===== src/rtl/btb_fetch_ctrl_pkg.sv =====
// Shared types and constants for the BTB fetch controller: per-stage
// prediction metadata layout and the sequential PC increment.
package btb_fetch_ctrl_pkg;

    localparam logic [31:0] RESET_PC_DEFAULT = 32'h0000_0000;
    localparam logic [31:0] PC_INC           = 32'd4;

    // 1 + 32 + 1 + 32 = 66 bits
    typedef struct packed {
        logic        v;
        logic [31:0] pc;
        logic        pred_taken;
        logic [31:0] pred_target;
    } meta_t;

    localparam meta_t META_INVALID = '0;

    // Wrong direction, or right direction (taken) but wrong destination.
    function automatic logic is_mispredict(input meta_t m, input logic taken,
                                           input logic [31:0] target);
        return (taken != m.pred_taken) ||
               (taken && m.pred_taken && (target != m.pred_target));
    endfunction

endpackage


===== src/rtl/btb_fetch_ctrl_meta_pipe.sv =====
// Two-stage shift register carrying prediction metadata from IF to EX,
// with kill (mispredict), hold (stall, bubbles ID/EX) and sync reset.
module pred_meta_pipe
    import btb_fetch_ctrl_pkg::*;
(
    input  logic  clk_i,
    input  logic  rst_i,
    input  logic  kill_i,
    input  logic  hold_i,
    input  meta_t capture_i,
    output meta_t id_ex_o
);

    meta_t if_id_q, if_id_d;
    meta_t id_ex_q, id_ex_d;

    always_comb begin
        if_id_d = if_id_q;
        id_ex_d = id_ex_q;
        if (kill_i) begin
            // Kill wins over hold: both wrong-path slots are discarded.
            if_id_d = META_INVALID;
            id_ex_d = META_INVALID;
        end else if (hold_i) begin
            id_ex_d = META_INVALID;
        end else begin
            if_id_d = capture_i;
            id_ex_d = if_id_q;
        end
    end

    always_ff @(posedge clk_i) begin
        if (rst_i) begin
            if_id_q <= META_INVALID;
            id_ex_q <= META_INVALID;
        end else begin
            if_id_q <= if_id_d;
            id_ex_q <= id_ex_d;
        end
    end

    assign id_ex_o = id_ex_q;

endmodule


===== src/rtl/btb_fetch_ctrl.sv =====
// Fetch PC owner around the BTB: next-PC selection, EX-stage resolution of
// carried predictions, BTB update / redirect generation and statistics.
module btb_fetch_ctrl
    import btb_fetch_ctrl_pkg::*;
#(
    parameter logic [31:0] RESET_PC = RESET_PC_DEFAULT,
    parameter int          CNT_W    = 32
) (
    input  logic             clk,
    input  logic             rst,
    input  logic             stall,
    input  logic [31:0]      btb_target,
    input  logic             btb_valid,
    input  logic             btb_taken,
    input  logic             ex_valid,
    input  logic             ex_is_cti,
    input  logic             ex_taken,
    input  logic [31:0]      ex_target,
    output logic [31:0]      pc,
    output logic             flush,
    output logic             btb_update,
    output logic [31:0]      btb_update_pc,
    output logic [31:0]      btb_update_target,
    output logic             btb_mispredicted,
    output logic [CNT_W-1:0] branch_cnt,
    output logic [CNT_W-1:0] mispred_cnt
);

    logic [31:0]      pc_q, pc_d;
    logic [CNT_W-1:0] branch_cnt_q, branch_cnt_d;
    logic [CNT_W-1:0] mispred_cnt_q, mispred_cnt_d;

    meta_t       meta_ex;
    meta_t       capture;
    logic        pred_taken;
    logic        resolve;
    logic        mispred;
    logic [31:0] correct_pc;

    assign pred_taken = btb_valid & btb_taken;
    assign capture    = '{v: 1'b1, pc: pc_q, pred_taken: pred_taken, pred_target: btb_target};

    pred_meta_pipe u_meta_pipe (
        .clk_i     (clk),
        .rst_i     (rst),
        .kill_i    (mispred),
        .hold_i    (stall),
        .capture_i (capture),
        .id_ex_o   (meta_ex)
    );

    // Gated by rst so a resolution pending at reset neither updates nor flushes.
    assign resolve    = ~rst & ex_valid & ex_is_cti & meta_ex.v;
    assign mispred    = resolve & is_mispredict(meta_ex, ex_taken, ex_target);
    assign correct_pc = ex_taken ? ex_target : (meta_ex.pc + PC_INC);

    always_comb begin
        pc_d = pc_q + PC_INC;
        if (mispred) begin
            pc_d = correct_pc;
        end else if (stall) begin
            pc_d = pc_q;
        end else if (pred_taken) begin
            pc_d = btb_target;
        end
    end

    always_comb begin
        branch_cnt_d  = branch_cnt_q;
        mispred_cnt_d = mispred_cnt_q;
        if (resolve && !(&branch_cnt_q)) begin
            branch_cnt_d = branch_cnt_q + CNT_W'(1);
        end
        if (mispred && !(&mispred_cnt_q)) begin
            mispred_cnt_d = mispred_cnt_q + CNT_W'(1);
        end
    end

    always_ff @(posedge clk) begin
        if (rst) begin
            pc_q          <= RESET_PC;
            branch_cnt_q  <= '0;
            mispred_cnt_q <= '0;
        end else begin
            pc_q          <= pc_d;
            branch_cnt_q  <= branch_cnt_d;
            mispred_cnt_q <= mispred_cnt_d;
        end
    end

    assign pc                = pc_q;
    assign flush             = mispred;
    assign btb_update        = resolve;
    assign btb_update_pc     = meta_ex.pc;
    assign btb_update_target = ex_target;
    assign btb_mispredicted  = mispred;
    assign branch_cnt        = branch_cnt_q;
    assign mispred_cnt       = mispred_cnt_q;

endmodule

===== config.mk =====
export PLATFORM = ihp-sg13g2
export DESIGN_NAME = btb_fetch_ctrl
export DESIGN_NICKNAME = d
export VERILOG_FILES = /design/src/rtl/btb_fetch_ctrl_pkg.sv /design/src/rtl/btb_fetch_ctrl_meta_pipe.sv /design/src/rtl/btb_fetch_ctrl.sv
export SDC_FILE = /design/constraint.sdc
export NUM_CORES = 1
export LEC_CHECK = 0
export ABC_AREA = 0
export BUFFER_PORTS_ARGS = -buffer_cell sg13g2_buf_2
export CORE_AREA = 18 18 231 234
export DETAILED_ROUTE_END_ITERATION = 8
export DIE_AREA = 0 0 249 252
export GPL_ROUTABILITY_DRIVEN = 0
export PLACE_DENSITY_LB_ADDON = 0.25
export SYNTH_ARGS = -nofsm -noshare
export SYNTH_HDL_FRONTEND = slang
export SYNTH_SLANG_ARGS = --single-unit

===== constraint.sdc =====
create_clock -name clk -period 3.6 [get_ports clk]
set_input_delay 0.36 -clock clk [delete_from_list [all_inputs] [get_ports clk]]
set_output_delay 0.36 -clock clk [all_outputs]
set_load 0.01 [all_outputs]

==> run metrics, run 1 <==
share of layout cells above drive strength 1 0.154; maximum root-to-sink buffer count 3; Worst IR Drop VDD 0.00898 V; clk slew on worst S/H paths about 30 ps; starting density of the core 0.497; Root Driver buf_8; Metal2 Usage GRT 0.261; Detailed Route WL between 50000 and 60000 µm; number of remaining DRC errors 0; Worst Path Required 3240 ps; Initial DRC Count roughly 650; Hold Vio Cnt, Final 0; YS warnings 1; routed vias/inst 5.67; ratio of final minimum period to clock period 0.708; worst path bufs/invs 4; IO Port Bufs 234; FP Rows 56; Metal3 Use GR 0.170; Pleak 1250 nW; fin crit period 2550 ps; CP arrival around 2200 ps; ant diodes 0; CTS tree built; antenna-violating nets left 0; GR peak layer Metal2; Fin Hold WS ~260 ps; CP cell instances and2_1, nand4_1, nor4_1, nand4_1, buf_1, and2_1, buf_1, buf_1, buf_2; Well Taps 0; Slowest cell on crit path nor4_1; DR pass1 iterations 5; Max Cap Viol 0; Synth area leaders dfrbpq_1 (50%), and2_1 (6.0%), nor2_1 (5.6%), a21oi_1 (5.1%), buf_1 (4.8%); Vert. Die Dim 252 µm; post-synthesis sequential area ratio 0.499; CTS Buf Count 38; wire per inst about 28 µm; Worst setup EP type output pin; dpl hpwl 41300 µm; io pins 235; CP max stage delay around 400 ps; fin nets 1916; syn_area_per_cell 15.8 µm²; Slew headroom 0.771; Syn Inst Count between 1000 and 1500; Tightest Pin Transition 575 ps; Core Box Area roughly 45000 µm²; Most common cell on crit path buf_1; top-area cell type share of the netlist area 0.499; outcome finished, final reports clean; Post-CTS Setup Repair Bufs 0; FMAX 393 MHz; Max Slew Vio Count 0; Setup CP Type reg -> out; worst-path fanout max 8; post-CTS sizing 0; GRT Total Usage 0.106; gr ovfl total 0; H-tree Lvls 3; final setup vio count 0; worst skew pair latency about 300 ps; pins over their fanout limit 0; DIE AREA ~63000 µm²; initial antenna violation count 0; Post-Syn Area 22400 µm²; fill cell count approximately 2400; pwr dens 225 nW/µm²; Synth Register Bits 228; Metal4 Use GR 0.00163; RSZ-0062 raised after global routing no; vias in the first global route 10547; Clock Skew ~13 ps; pin count of the biggest net entering global routing 9; area grow syn2layout 21.4%; global-route wire length before repair 77600 µm; Post-CTS Hold Fix Bufs 0; CP top delay family simple AND/OR/NAND/NOR gates; Setup crit start kind flop; Die Wd 249 µm; Yosys cell types 35; worst min-delay path class reg -> reg; routed via count 10475; clock sink count roughly 230; setup tns final 0 ps; post-synth top area cell dfrbpq_1
[final cells by class]
cell class / instances / area, µm² / share of cell area
tie cells: 228 / 1650 / 0.0609
clock inverters: 1 / 10.9 / 0.000401
clock buffers: 41 / 1660 / 0.0613
flip-flops and latches: 228 / 11200 / 0.411
repair buffers: 340 / 2890 / 0.106
multi-input cells: 978 / 9600 / 0.354
inverters: 30 / 165 / 0.00608
[logic make-up after synthesis]
group | share of synthesized area
and+or+nand+nor | 0.253
AOI/OAI and AO/OA | 0.0974
DFF | 0.499
buffers and inverters | 0.0709
xor gates and xnor gates | 0.0571
muxes | 0.0219
other | 0.000325
[worst paths after layout]
kind | startpoint | to | slack, ps | cells after the start
hold reg to reg | u_meta_pipe.if_id_q[37] | u_meta_pipe.id_ex_o[37] | 260 | 1
hold / removal | u_meta_pipe.if_id_q[37] | u_meta_pipe.id_ex_o[37] | 260 | 1
setup reg to reg | u_meta_pipe.id_ex_o[32] | pc[15] | 1130 | 12
setup / recovery | u_meta_pipe.id_ex_o[32] | btb_mispredicted | 1050 | 9
[cell usage in the layout, fill, tap and decap left out, types with 6 or more instances in the layout]
cell	instances
dfrbpq_1	228
a221oi_1	8
a21o_1	14
inv_1	29
nand4_1	57
nor3_1	29
nand2_1	71
nand2b_1	21
or3_1	8
a21oi_1	125
and4_1	14
buf_1	106
xor2_1	42
or2_1	6
nor2_1	172
mux2_1	27
and3_1	12
buf_8	9
nor4_1	9
nand3_1	57
tiehi	228
buf_16	32
xnor2_1	46
nor2b_1	19
o21ai_1	78
and2_1	147
buf_2	234
[cells in the mapped netlist]
library cell and number:
nand3_1 57, tiehi 1, xor2_1 42, and2_1 147, dfrbpq_1 228, buf_8 4
nand3b_1 1, xnor2_1 46, o21ai_1 78, a21o_1 14, nand4_1 57, and4_1 14
buf_2 27, or4_1 4, a21oi_1 125, nor2b_1 19, inv_2 1, buf_4 1
or3_1 8, nand2b_1 21, a22oi_1 4, nor4_1 9, and4_2 1, nor4_2 2
nor3_1 29, inv_1 29, mux2_1 27, nand2_1 71, or2_1 6, and3_1 12
a221oi_1 8, buf_1 147, nor2_1 172, nand2_2 2, nor3_2 2
[per-layer routing]
metal,vias up,routed length (µm)
Metal1,5513,-
Metal2,4748,27000
Metal3,210,23100
Metal4,4,1180
Metal5,-,12
[sequential cells by signal, indices dropped and copies added, names as in the netlist]
| signal | flops |
|---|---|
| u_meta_pipe.id_ex_o | 66 |
| mispred_cnt | 32 |
| branch_cnt | 32 |
| u_meta_pipe.if_id_q | 66 |
| pc | 32 |
[report_power, final]
part,internal (W),switching [W]
logic,0.000111,0.000193
clock network,0.00147,0.000787
registers,0.00350,0.0000340
total,0.00509,0.00101
[per-stage QoR]
stage | cells | total power [W] | area (µm²) | worst slack, ps | util
final | 1846 | 0.00610 | 27200 | 1050 | 0.603
after global routing | 1846 | 0.00625 | 27200 | 841 | 0.603
after detailed placement | 1804 | 0.00386 | 25500 | 914 | 0.566
after CTS | 1846 | 0.00611 | 27200 | 987 | 0.603
after global placement | 1804 | 0.00386 | 25500 | 1010 | 0.566
after floorplan | 1643 | 0.00373 | 24000 | 1800 | -
(Power assumes the default switching activity.)
==> run 2: changes to the inputs <==
--- a/config.mk
+++ b/config.mk
@@ -5,11 +5,11 @@
 export SDC_FILE = /design/constraint.sdc
 export NUM_CORES = 1
 export LEC_CHECK = 0
-export ABC_AREA = 0
+export ABC_AREA = 1
 export BUFFER_PORTS_ARGS = -buffer_cell sg13g2_buf_2
-export CORE_AREA = 18 18 231 234
+export CORE_AREA = 18 18 225 228
 export DETAILED_ROUTE_END_ITERATION = 8
-export DIE_AREA = 0 0 249 252
+export DIE_AREA = 0 0 243 246
 export GPL_ROUTABILITY_DRIVEN = 0
 export PLACE_DENSITY_LB_ADDON = 0.25
 export SYNTH_ARGS = -nofsm -noshare
==> constraint.sdc (replaced) <==
create_clock -name clk -period 2.35 [get_ports clk]
set_input_delay 0.235 -clock clk [delete_from_list [all_inputs] [get_ports clk]]
set_output_delay 0.235 -clock clk [all_outputs]
set_load 0.01 [all_outputs]
==> run metrics, run 2 <==
outcome finished, violations left (was finished, final reports clean); failing checks setup timing; Post-Syn Area 21100 µm² (was 22400 µm²); Well Taps 0 (unchanged); CTS Buf Count 38 (unchanged); DIE AREA 59800 µm² (was 62700 µm²); worst min-delay path class in -> reg (was reg -> reg); total power after layout 0.00933 W (was 0.00610 W); Core Box Area 42900 µm² (was 45000 µm²); clock sink count 228 (unchanged); antenna-violating nets left 0 (unchanged); top-area cell type share of the netlist area 0.530 (was 0.499); pwr dens 344 nW/µm² (was 225 nW/µm²); most common cell after layout, fill and taps aside buf_2 (unchanged); Synth Register Bits 228 (unchanged); Worst IR Drop VDD 0.00621 V (was 0.00898 V); worst-path fanout max 3 (was 8); clk slew on worst S/H paths 30 ps (about the same); post-synthesis sequential area ratio 0.530 (was 0.499); syn_area_per_cell 14.8 µm² (was 15.8 µm²); Hold Vio Cnt, Final 0 (unchanged); CTS tree built (unchanged); Setup crit start kind flop (unchanged); vias in the first global route 10973 (was 10547); fill cell count 2341 (was 2446); top layer in use Metal5 (unchanged); initial antenna violation count 0 (unchanged); FMAX 413 MHz; post-synth top area cell dfrbpq_1 (unchanged); Sw Ratio 0.163 (was 0.166); most numerous cell in the Yosys netlist dfrbpq_1 (unchanged); H-tree Lvls 3 (unchanged); Synth Flop Type dfrbpq_1 (unchanged); Die Wd 243 µm (was 249 µm); wire length on Metal3 22400 µm (was 23100 µm); DR pass1 iterations 4 (was 5); ratio of final minimum period to clock period 1.03; Setup CP Type reg -> reg (was reg -> out); Max Slew Vio Count 0 (unchanged); fin nets 2043 (was 1916); routed vias/inst 5.47 (was 5.67); YS warnings 1 (unchanged); maximum root-to-sink buffer count 3 (unchanged); Fin Hold WS 131 ps (was 260 ps); RSZ-0062 raised after global routing yes (was no); Pint 0.00781 W (was 0.00509 W); ant diodes 0 (unchanged); pre-CTS WS -128 ps (was 914 ps); IO Port Bufs 234 (unchanged); final setup vio count 3 (was 0); Clock Skew 9.17 ps (was 12.6 ps); Slowest cell on crit path dfrbpq_1 (was nor4_1); wire per inst 25.6 µm (was 27.8 µm); Initial DRC Count 660 (was 648); Pleak 1110 nW (was 1250 nW); share of layout cells above drive strength 1 0.180 (was 0.154); pins over their fanout limit 0 (unchanged); final setup margin -73.7 ps (was 1050 ps); gr ovfl total 0 (unchanged); Vert. Die Dim 246 µm (was 252 µm); Post-synth top cells dfrbpq_1 (228), nand2_1 (227), a21oi_1 (165) (was dfrbpq_1 (228), nor2_1 (172), and2_1 (147), buf_1 (147), a21oi_1 (125)); wl on Metal2 26500 µm (was 27000 µm); io pins 235 (unchanged); largest family of logic cells by synthesized area simple AND/OR/NAND/NOR gates (unchanged); CP arrival 2600 ps (was 2190 ps); number of remaining DRC errors 0 (unchanged); fin crit period roughly 2400 ps; dpl hpwl 40700 µm (was 41300 µm); CP cell instances inv_1, nor3_2, nand4_1, nor3_2, nand4_1, buf_2, nor3_2, nand4_1, buf_1, nor3_2, nand4_1, buf_2, nor3_2, nand3_1, nor3_2, buf_2, nand3_1, nand3_1, nand2_1, nand2_1, nor2b_2, nor2b_2 (was and2_1, nand4_1, nor4_1, nand4_1, buf_1, and2_1, buf_1, buf_1, buf_2); CP max stage delay 180 ps (was 400 ps); Synth area leaders dfrbpq_1 (53%), nand2_1 (7.8%), a21oi_1 (7.1%), nor2_1 (4.6%), buf_1 (4.4%) (was dfrbpq_1 (50%), and2_1 (6.0%), nor2_1 (5.6%), a21oi_1 (5.1%), buf_1 (4.8%)); worst skew pair latency 300 ps (about the same); Worst Path Required 2520 ps (was 3240 ps); commonest non-fill, non-tap cells in the layout buf_2 (246), tiehi (228), dfrbpq_1 (220), nand2_1 (214), buf_1 (168) (was buf_2 (234), dfrbpq_1 (228), tiehi (228), nor2_1 (172), and2_1 (147)); mux contribution to synthesized area 0 (was 0.0219); Slew headroom 0.873 (was 0.771); area grow syn2layout 28.6% (was 21.4%); Worst setup EP type flop (was output pin); dpl cells 1904 (was 1804); FP Rows 55 (was 56); CP top delay family simple AND/OR/NAND/NOR gates (unchanged); Root Driver buf_8 (unchanged); Net Sw Power 0.00152 W (was 0.00101 W); Flop pwr share 0.581 (was 0.579); Max Cap Viol 0 (unchanged); Non-Filler Instances 1973 (was 1846); Clock power frac 0.367 (was 0.371); Compound-Gate Fraction of Synth Area 0.120 (was 0.0974); Syn Inst Count 1420 (was 1416); global-route wire length before repair 76500 µm (was 77600 µm); GRT Total Usage 0.110 (was 0.106); Most common cell on crit path nor3_2 (was buf_1); routed via count 10798 (was 10475); starting density of the core 0.491 (was 0.497); setup tns final -168 ps (was 0 ps); Detailed Route WL 50500 µm (was 51300 µm); combinational share of power 0.052 (was 0.050); worst path bufs/invs 5 (was 4); Simple-Gate Fraction of Synth Area 0.251 (was 0.253); Tightest Pin Transition 319 ps (was 575 ps); Metal4 wire len 1590 µm (was 1180 µm); xor/xnor share of the synthesized area 0.0179 (was 0.0571); pin count of the biggest net entering global routing 9 (unchanged); Yosys cell types 29 (was 35)
-- run 2: cell count changes after synthesis, moves of 22 or more --
cell and delta:
nor2b_1 +70, xnor2_1 -28, a21oi_1 +40, nor2_1 -39, inv_1 +105, xor2_1 -34, buf_2 -22, and2_1 -142
mux2_1 -27, nand4_1 -34, nor3_1 +31, nand2_1 +156
-- run 2: area by class of cell --
cell class                      instances  area (µm²)  share of cell area
Sequential cell                       228       11200               0.413
Multi-Input combinational cell        924        8340               0.308
Timing Repair Buffer                  416        3490               0.129
Clock buffer                           41        1660              0.0614
Tie cell                              228        1650              0.0611
Inverter                              135         755              0.0279
Clock inverter                          1        10.9            0.000402
-- run 2: worst paths after layout --
path / start / endpoint / slack, ps / cells past startpoint
setup / recovery: u_meta_pipe.id_ex_o[38] / pc[31] / -70 / 22
hold / removal: btb_target[30] / u_meta_pipe.if_id_q[30] / 130 / 3
setup reg to reg: u_meta_pipe.id_ex_o[38] / pc[31] / -70 / 22
hold reg to reg: u_meta_pipe.if_id_q[12] / u_meta_pipe.id_ex_o[12] / 270 / 1
-- run 2: worst reg2reg max path, delay by kind of cell (launching register included) --
| family | cells | stage delay (ps) |
|---|---|---|
| flip-flops | 1 | 180 |
| AND/OR/NAND/NOR | 17 | 1640 |
| buffers and inverters | 5 | 510 |
-- run 2: kinds of logic (layout without fill, tap and decap cells) --
kind of cell	count (synthesis)	after routing
xor gates and xnor gates	26	26
and+or+nand+nor	635	635
DFF	228	228
other	1	228
AOI/OAI and AO/OA	263	263
buffers and inverters	267	593
-- run 2: per-stage QoR --
stage	utilization	cell area (µm²)
floorplan	-	22700
global placement	0.584	25000
detailed placement	0.584	25000
CTS	0.626	26800
global route	0.632	27100
finish	0.632	27100
-- run 2: what timing repair did --
action / CTS / global route
setup buffers: 14 / 19
pin swaps: 4 / 21
hold buffers: 0 / 0
resized for setup: 4 / 44
gates cloned: 0 / 0
setup endpoints to repair: 7 / 47
-- run 2: power by group through the flow --
stage                     logic [W]  clock network, W  registers, W
after floorplan            0.000272                 0       0.00545
after global placement     0.000472                 0       0.00545
after detailed placement   0.000479                 0       0.00546
after CTS                  0.000481           0.00345       0.00541
after global routing       0.000544           0.00360       0.00542
final                      0.000489           0.00342       0.00541
-- run 2: layer usage --
layer   global-route usage  vias to the layer above
Metal1                   -                     5655
Metal2               0.269                     4874
Metal3               0.177                      267
Metal4             0.00308                        2
Metal5                   0                        -
